`src/rtl/mem_pkg.sv`:
```
// Shared types and widths for the memory-access stage.
package mem_pkg;
    localparam int WORD_W  = 32;
    localparam int REG_W   = 5;
    localparam int LAT_MAX = 8;
    localparam int CNT_W   = $clog2(LAT_MAX);

    typedef enum logic {IDLE, BUSY} state_e;
endpackage

```
`src/rtl/data_mem.sv`:
```
// Single-port word RAM with write enable and a registered read port.
module data_mem
    import mem_pkg::*;
#(
    parameter int DEPTH = 64,
    parameter int AW    = $clog2(DEPTH)
) (
    input  logic              clk,
    input  logic              en,
    input  logic              we,
    input  logic [AW-1:0]     addr,
    input  logic [WORD_W-1:0] wdata,
    output logic [WORD_W-1:0] rdata
);
    logic [WORD_W-1:0] mem_q [DEPTH];
    logic [WORD_W-1:0] rdata_q;

    always_ff @(posedge clk) begin
        if (en) begin
            if (we) mem_q[addr] <= wdata;
            else    rdata_q     <= mem_q[addr];
        end
    end

    assign rdata = rdata_q;
endmodule

```
`src/rtl/mem_stage.sv`:
```
// MEM pipeline stage: branch resolution plus multi-cycle word loads/stores,
// stalling upstream while the data memory is busy.
module mem_stage
    import mem_pkg::*;
#(
    parameter int DEPTH = 64,
    parameter int LAT   = 2
) (
    input  logic              clk,
    input  logic              rst_n,
    input  logic              in_valid,
    input  logic              in_mem_read,
    input  logic              in_mem_write,
    input  logic              in_branch,
    input  logic              in_reg_write,
    input  logic              in_mem_to_reg,
    input  logic [WORD_W-1:0] in_adder,
    input  logic              in_zf,
    input  logic [WORD_W-1:0] in_alu,
    input  logic [WORD_W-1:0] in_rd2,
    input  logic [REG_W-1:0]  in_mux5b,
    output logic              stall,
    output logic              pc_src,
    output logic [WORD_W-1:0] branch_target,
    output logic              addr_err,
    output logic              wb_valid,
    output logic              wb_reg_write,
    output logic              wb_mem_to_reg,
    output logic [WORD_W-1:0] wb_read_data,
    output logic [WORD_W-1:0] wb_alu,
    output logic [REG_W-1:0]  wb_mux5b
);
    localparam int AW = $clog2(DEPTH);

    state_e            state_q, state_d;
    logic [CNT_W-1:0]  cnt_q, cnt_d;
    logic [AW-1:0]     addr_q, addr_d;
    logic [WORD_W-1:0] wdata_q, wdata_d, alu_q, alu_d;
    logic [REG_W-1:0]  rd_q, rd_d;
    logic              wr_q, wr_d, regw_q, regw_d, m2r_q, m2r_d;

    logic              wb_valid_q, wb_valid_d, wb_regw_q, wb_regw_d;
    logic              wb_m2r_q, wb_m2r_d, wb_load_q, wb_load_d;
    logic [WORD_W-1:0] wb_alu_q, wb_alu_d;
    logic [REG_W-1:0]  wb_rd_q, wb_rd_d;
    logic              err_q, err_d;

    logic              mem_op, err, ram_en;
    logic [WORD_W-1:0] ram_rdata;

    assign mem_op = in_valid & (in_mem_read | in_mem_write);
    assign err    = mem_op & ((in_alu[1:0] != 2'b00) | (in_alu >= WORD_W'(DEPTH * 4)));

    assign stall  = rst_n & (((state_q == IDLE) & mem_op & ~err) |
                             ((state_q == BUSY) & (cnt_q != '0)));
    assign pc_src = rst_n & in_valid & in_branch & in_zf & (state_q == IDLE);
    assign branch_target = in_adder;

    always_comb begin
        state_d    = state_q;
        cnt_d      = cnt_q;
        addr_d     = addr_q;
        wdata_d    = wdata_q;
        alu_d      = alu_q;
        rd_d       = rd_q;
        wr_d       = wr_q;
        regw_d     = regw_q;
        m2r_d      = m2r_q;
        wb_valid_d = 1'b0;
        wb_regw_d  = wb_regw_q;
        wb_m2r_d   = wb_m2r_q;
        wb_load_d  = wb_load_q;
        wb_alu_d   = wb_alu_q;
        wb_rd_d    = wb_rd_q;
        err_d      = 1'b0;
        ram_en     = 1'b0;
        unique case (state_q)
            IDLE: begin
                if (mem_op && !err) begin
                    addr_d  = in_alu[AW+1:2];
                    wdata_d = in_rd2;
                    alu_d   = in_alu;
                    rd_d    = in_mux5b;
                    wr_d    = in_mem_write;
                    regw_d  = in_reg_write;
                    m2r_d   = in_mem_to_reg;
                    cnt_d   = CNT_W'(LAT - 1);
                    state_d = BUSY;
                end else if (in_valid) begin
                    // Faulting accesses retire here too, but never write a register.
                    wb_valid_d = 1'b1;
                    wb_regw_d  = in_reg_write & ~err;
                    wb_m2r_d   = in_mem_to_reg;
                    wb_load_d  = 1'b0;
                    wb_alu_d   = in_alu;
                    wb_rd_d    = in_mux5b;
                    err_d      = err;
                end
            end
            BUSY: begin
                if (cnt_q != '0) begin
                    cnt_d = cnt_q - 1'b1;
                end else begin
                    ram_en     = 1'b1;
                    wb_valid_d = 1'b1;
                    wb_regw_d  = regw_q;
                    wb_m2r_d   = m2r_q;
                    wb_load_d  = ~wr_q;
                    wb_alu_d   = alu_q;
                    wb_rd_d    = rd_q;
                    state_d    = IDLE;
                end
            end
            default: state_d = IDLE;
        endcase
    end

    always_ff @(posedge clk) begin
        if (!rst_n) begin
            state_q    <= IDLE;
            cnt_q      <= '0;
            wb_valid_q <= 1'b0;
            wb_regw_q  <= 1'b0;
            wb_m2r_q   <= 1'b0;
            wb_load_q  <= 1'b0;
            wb_alu_q   <= '0;
            wb_rd_q    <= '0;
            err_q      <= 1'b0;
        end else begin
            state_q    <= state_d;
            cnt_q      <= cnt_d;
            wb_valid_q <= wb_valid_d;
            wb_regw_q  <= wb_regw_d;
            wb_m2r_q   <= wb_m2r_d;
            wb_load_q  <= wb_load_d;
            wb_alu_q   <= wb_alu_d;
            wb_rd_q    <= wb_rd_d;
            err_q      <= err_d;
        end
    end

    always_ff @(posedge clk) begin
        addr_q  <= addr_d;
        wdata_q <= wdata_d;
        alu_q   <= alu_d;
        rd_q    <= rd_d;
        wr_q    <= wr_d;
        regw_q  <= regw_d;
        m2r_q   <= m2r_d;
    end

    // Gating with rst_n keeps a reset landing on the final BUSY edge from writing.
    data_mem #(.DEPTH(DEPTH)) u_dmem (
        .clk   (clk),
        .en    (ram_en & rst_n),
        .we    (wr_q),
        .addr  (addr_q),
        .wdata (wdata_q),
        .rdata (ram_rdata)
    );

    assign wb_valid      = wb_valid_q;
    assign wb_reg_write  = wb_regw_q;
    assign wb_mem_to_reg = wb_m2r_q;
    assign wb_read_data  = wb_load_q ? ram_rdata : '0;
    assign wb_alu        = wb_alu_q;
    assign wb_mux5b      = wb_rd_q;
    assign addr_err      = err_q;
endmodule

```
`config.mk`:
```
export PLATFORM = asap7
export DESIGN_NAME = mem_stage
export DESIGN_NICKNAME = d
export VERILOG_FILES = /design/src/rtl/mem_pkg.sv /design/src/rtl/data_mem.sv /design/src/rtl/mem_stage.sv
export SDC_FILE = /design/constraint.sdc
export NUM_CORES = 2
export LEC_CHECK = 0
export ABC_AREA = 0
export BUFFER_PORTS_ARGS = -buffer_cell BUFx2_ASAP7_75t_R
export CAP_MARGIN = 0
export CORE_UTILIZATION = 40
export CORNER = BC
export CTS_CLUSTER_SIZE = 10
export DETAILED_ROUTE_END_ITERATION = 12
export HOLD_SLACK_MARGIN = 10.0
export PLACE_DENSITY = 0.57
export SLEW_MARGIN = 0
export SYNTH_ARGS = -nofsm -noshare
export SYNTH_HDL_FRONTEND = slang
export SYNTH_SLANG_ARGS = --single-unit
```
`constraint.sdc`:
```
# times in ps, capacitances in fF
create_clock -name clk -period 288 [get_ports clk]
set_input_delay 0 -clock clk [delete_from_list [all_inputs] [get_ports clk]]
set_output_delay 0 -clock clk [all_outputs]
set_load 0.5 [all_outputs]
```
# Word level (Yosys, flattened, before mapping)

Memory sizes are Yosys's and may differ from the RTL's. A register that Yosys moved wholly into a read port is not among the register bits.
Cells that the tools add are included.
Widths: inputs -> output; s select.

$add $sub $neg: 1
Magnitude comparators: 1
Equality and inequality tests: 5
Mux-type cells: 35
Bitwise operators: 20
Reduce and logical (&&, ||, !) cells: 9

Operator list:

| cell                | number |
|---|---|
| $mux 32             | 4 |
| $pmux 32 s2         | 1 |
| $ge 32x9->1 const B | 1 |
| $mux 1              | 18 |
| $mux 5              | 3 |
| $and 1x1->1         | 12 |
| $pmux 1 s2          | 5 |
| $pmux 5 s2          | 1 |
| $mux 3              | 2 |
| $ne 2x2->1 const B  | 3 |
| $pmux 3 s2          | 1 |
| $reduce_and 2->1    | 3 |
| $not 1->1           | 5 |
| $ne 2x1->1 const B  | 2 |
| $reduce_or 4->1     | 1 |
| $or 1x1->1          | 3 |
| $reduce_and 3->1    | 1 |
| $reduce_bool 3->1   | 1 |
| $sub 3x1->3 const B | 1 |
| $reduce_bool 2->1   | 1 |
| $logic_and 1x1->1   | 1 |
| $logic_not 1->1     | 1 |

Register bits after elaboration: 124
Memory bits (writable): 2048
Input port bits: 110
Output and inout port bits: 107
Word-level logic and storage cells: 88
Memories kept: 1

Memories:

| name         | words | width | rd ports | clocked after Yosys merged registers in | wr ports | RTL line       | RTL |
|---|---|---|---|---|---|---|---|
| u_dmem.mem_q | 64    | 32    | 1        | 1                                       | 1        | data_mem.sv:15 | `logic [WORD_W-1:0] mem_q [DEPTH];` |

# Depth between registers and ports, before layout

Depth after elaboration: 8
Depth in mapped cells: 10
Gate-level depth less buffers: 6

# Modules after synthesis

A second synthesis with hierarchy kept.

Cells, all modules: 10477
Area, all modules: 1420.500 um^2

Modules (own cells, without submodules):

| module    | instances | cells each | area each (um^2) | seq. area each (um^2) |
|---|---|---|---|---|
| data_mem  | 1         | 9777       | 1335.557         | 606.528 |
| mem_stage | 1         | 700        | 84.943           | 34.409 |

# Worst setup path before layout

OpenSTA, ideal clock, no wires.

Kind: register to register
Start point: reg addr_q[1]
End point: reg u_dmem.rdata_q[11], in the netlist u_dmem.rdata[11] (read register of u_dmem.mem_q)
Setup time: 8.4 ps
Data arrival time: 218.8 ps
Required time: 279.6 ps
Path slack: 60.7 ps
Stages on the path, launching flop included: 9
Path buffers: 3
Period minus slack after synthesis: 227.3 ps
Cells stage by stage: DFFHQNx1 BUFx6f AND2x2 BUFx3 BUFx2 OA211x2 OR4x1 AO222x2 OA31x2

RTL lines:

| what                   | RTL line         | RTL |
|---|---|---|
| start, declared        | mem_stage.sv:37  | `logic [AW-1:0] addr_q, addr_d;` |
| start signal, assigned | mem_stage.sv:143 | `addr_q <= addr_d;` |
| end, declared          | data_mem.sv:16   | `logic [WORD_W-1:0] rdata_q;` |

==> flow_summary_export.csv <==
group,metric,value,unit
status,status,"finished with violations",
status,failed_checks,"setup timing",
pwr,combPwrFrac,1.3,%
setup_path,endpoint_kind,"flip-flop",
global_routing,grt_pass1_wl,69.2,mm
layout,design_area,1740,µm²
logic_synthesis,syn-num-nets,11600,
setup_path,crit_chain,"BUFx24 -> BUFx12f -> BUFx6f -> OA211x2 -> OR4x1 -> AO222x2 -> OA31x2",
timing,fin_skew,17.1,ps
setup_path,rrSetupSlack,-29,ps
floorplan,start_util,40.1,%
route,ant_nets,0,
setup_path,critPathLaunchType,"flip-flop",
pwr,p_leak,1.40,µW
clocking,clock_sinks,2198,
timing,timing.final.crit_share,110,%
clocking,numCtsBuffers,241,
clocking,clock-root-buffer,"BUFx16f",
route,vias,119000,
logic_synthesis,yosysMostFrequentCell,"DFFHQNx1",
timing,worst_pin_slew,167,ps
placement,dp_hpwl,32.7,mm
pwr,swShare,18.2,%
timing,drv_slew,0,
pwr,power.switching,5130,µW
timing,grt_setup_unrepaired,"true",
floorplan,pin_count,217,
route,avgRoutedWirePerCell,3.83,µm
placement,dp.cells,11900,
job,drv_cap,0,
setup_path,worstPathBufferInverterCount,3,
timing,worst_slack,-28.7,ps
min_path,holdCritPathClass,"in2out",
timing,period_needed,317,ps
logic_synthesis,yosys_most_used_dff,"DFFHQNx1",
clocking,cts_max_path_buffers,4,
setup_path,max_stage_delay,58,ps
pwr,powerDensity,16200,nW/µm²
pwr,pwr-share-seq,41.0,%
timing,max_freq,3160,MHz
global_routing,grt_pass1_vias,102000,
setup_path,critPathTopFamily,"buffers and inverters",
setup_path,arrival,410,ps
logic_synthesis,syn_inst,11500,
floorplan,fp.dieW,63.5,µm
logic_synthesis,ys_warn_count,1,
setup_path,path_class,"reg2reg",
placement,placed_cell_area,1550,µm²
logic_synthesis,synth.area.top_cells,"DFFHQNx1 (42%), AOI21x1 (16%), AND3x1 (12%)",
route,drt-initial-drc-count,2614,
placement,place_congestion,0.597,
pwr,p_int,23000,µW
route,dr.pass1.iters,6,
route,viasPerCell,9.04,
layout,num_antenna_cells,0,
setup_path,cp.required,381,ps
floorplan,die_y,63.5,µm
clocking,cts_tree,"done",
floorplan,core,3770,µm²
setup_path,crit_fanout,32,
logic_synthesis,synth-seq-cells,2198,
layout,drive_above_1_share,29.3,%
clocking,clk_latency,111,ps
logic_synthesis,synth_seq_area_share,42.4,%
route,wirelength,50.3,mm
layout,fin_cells,13100,
logic_synthesis,ys_types,35,
layout,largest_register,"u_dmem.mem_q",
clocking,h-tree-depth,4,
logic_synthesis,netlist.area_leader.share,42.4,%
layout,nets,12500,
logic_synthesis,avgSynthCellArea,0.131,µm²
pwr,ir_drop,10.8,mV
pwr,clkPwrFrac,57.7,%
timing,setup_viol,484,
placement,io_buffers,152,
global_routing,grt_start_max_net_pins,80,
timing,slew-limit-headroom,47.8,%
route,drc,0,
floorplan,dieArea,4030,µm²
logic_synthesis,synth.top_cells.by_count,"DFFHQNx1 (2198), AND3x1 (2094), AOI21x1 (2048)",
floorplan,placementRows,227,
logic_synthesis,synthesis.area,1510,µm²
logic_synthesis,synth_largest_area_cell,"DFFHQNx1",
global_routing,grt.total_usage,14.2,%
layout,largest_register_ffs,2048,
timing,hold_viol_final,0,
global_routing,grt.overflow.total,0,
layout,synthToLayoutAreaGrowth,15.2,%
logic_synthesis,async_flop_share,0,%
setup_path,cp_slowest_cell,"DFFHQNx3",
clocking,clk_pin_slew,10,ps
worst reg2reg max path: stages, from the launching register on:
cell	delay, ps
DFFHQNx3	58
BUFx24	27
BUFx12f	79
BUFx6f	21
OA211x2	35
OR4x1	33
AO222x2	33
OA31x2	17
routing by layer:
metal,wire length (µm),GRT usage (%),vias to the layer above
M6,112,0.247,2
M5,1020,2.07,22
M4,6620,4.79,786
M2,18600,33.7,67400
M1,-,-,41400
M3,24000,28.6,8951
M7,9,0.0217,-
layout by cell type (no fill, tap or decap), types with 12 or more instances in the layout:
master,Yosys,layout
AO221x1,40,29
OA21x2,99,99
BUFx24,0,231
BUFx6f,12,370
NAND2x1,814,753
AO21x1,482,475
OAI22x1,180,180
DFFHQNx1,2198,2162
AND3x1,2094,2082
OR2x2,13,12
BUFx16f,0,20
OR4x2,0,12
INVx1,690,688
OAI21x1,13,13
DFFHQNx2,0,35
OR4x1,132,120
NAND2x2,2,63
BUFx3,187,520
BUFx12f,0,60
AOI21x1,2048,2048
OA211x2,679,679
AND2x2,367,362
OR3x1,100,100
BUFx2,1121,1015
NOR2x1,145,139
OA31x2,31,31
BUFx4f,8,37
power groups by stage:
stage	sequential [µW]	combinational [µW]	clock, µW
after CTS	11600	349	16200
after global placement	11900	107	0
final	11500	374	16200
after global routing	11500	385	16700
after floorplan	11900	67.2	0
after detailed placement	11900	108	0
kinds of logic after synthesis:
family          after synthesis  share of synthesized area (%)
buf+inv                    2032                           8.76
flops                      2198                           42.4
compound gates             3595                           27.4
simple gates               3679                           21.5
path summary, 6_finish.rpt:
path | startpoint | to | cells after the start
hold reg to reg | u_dmem.mem_q[58][26] | u_dmem.mem_q[58][26] | 1
hold / removal | in_adder[11] | branch_target[11] | 1
setup reg to reg | addr_q[0] | u_dmem.rdata[11] | 7
setup / recovery | addr_q[0] | u_dmem.rdata[11] | 7
per-stage QoR:
step           TNS [ps]  util, %  power [µW]  hold slack [ps]  setup slack, ps
6_report          -2824     46.3       28200             10.0            -28.7
5_1_grt           -3888     46.3       28600             10.2            -34.6
4_1_cts           -50.1     45.8       28100             10.0            -6.43
3_5_place_dp       -127     41.1       12000           0.0104            -13.9
3_3_place_gp      -98.0     41.1       12000           0.0104            -13.8
2_1_floorplan         0        -       12000             3.58             60.7
timing repair:
action                                  in CTS  in global routing
endpoints found under the setup margin     186                548
resized for setup                           79                163
cloned                                       6                 25
hold buffers                               843                  0
setup buffers                               16                 88
hold endpoints to repair                   400                  0
pin swaps                                   14                 77
layout make-up:
| type | instances | area [µm²] |
|---|---|---|
| fillers | 17000 | 2020 |
| multi-input cells | 7274 | 745 |
| flip-flops and latches | 2198 | 641 |
| repair buffers | 2003 | 197 |
| clock buffers | 265 | 106 |
| inverters | 692 | 30.5 |
| well taps | 683 | 19.9 |
| clock inverters | 8 | 2.62 |
Note: power is estimated with default switching activity, not from simulation.
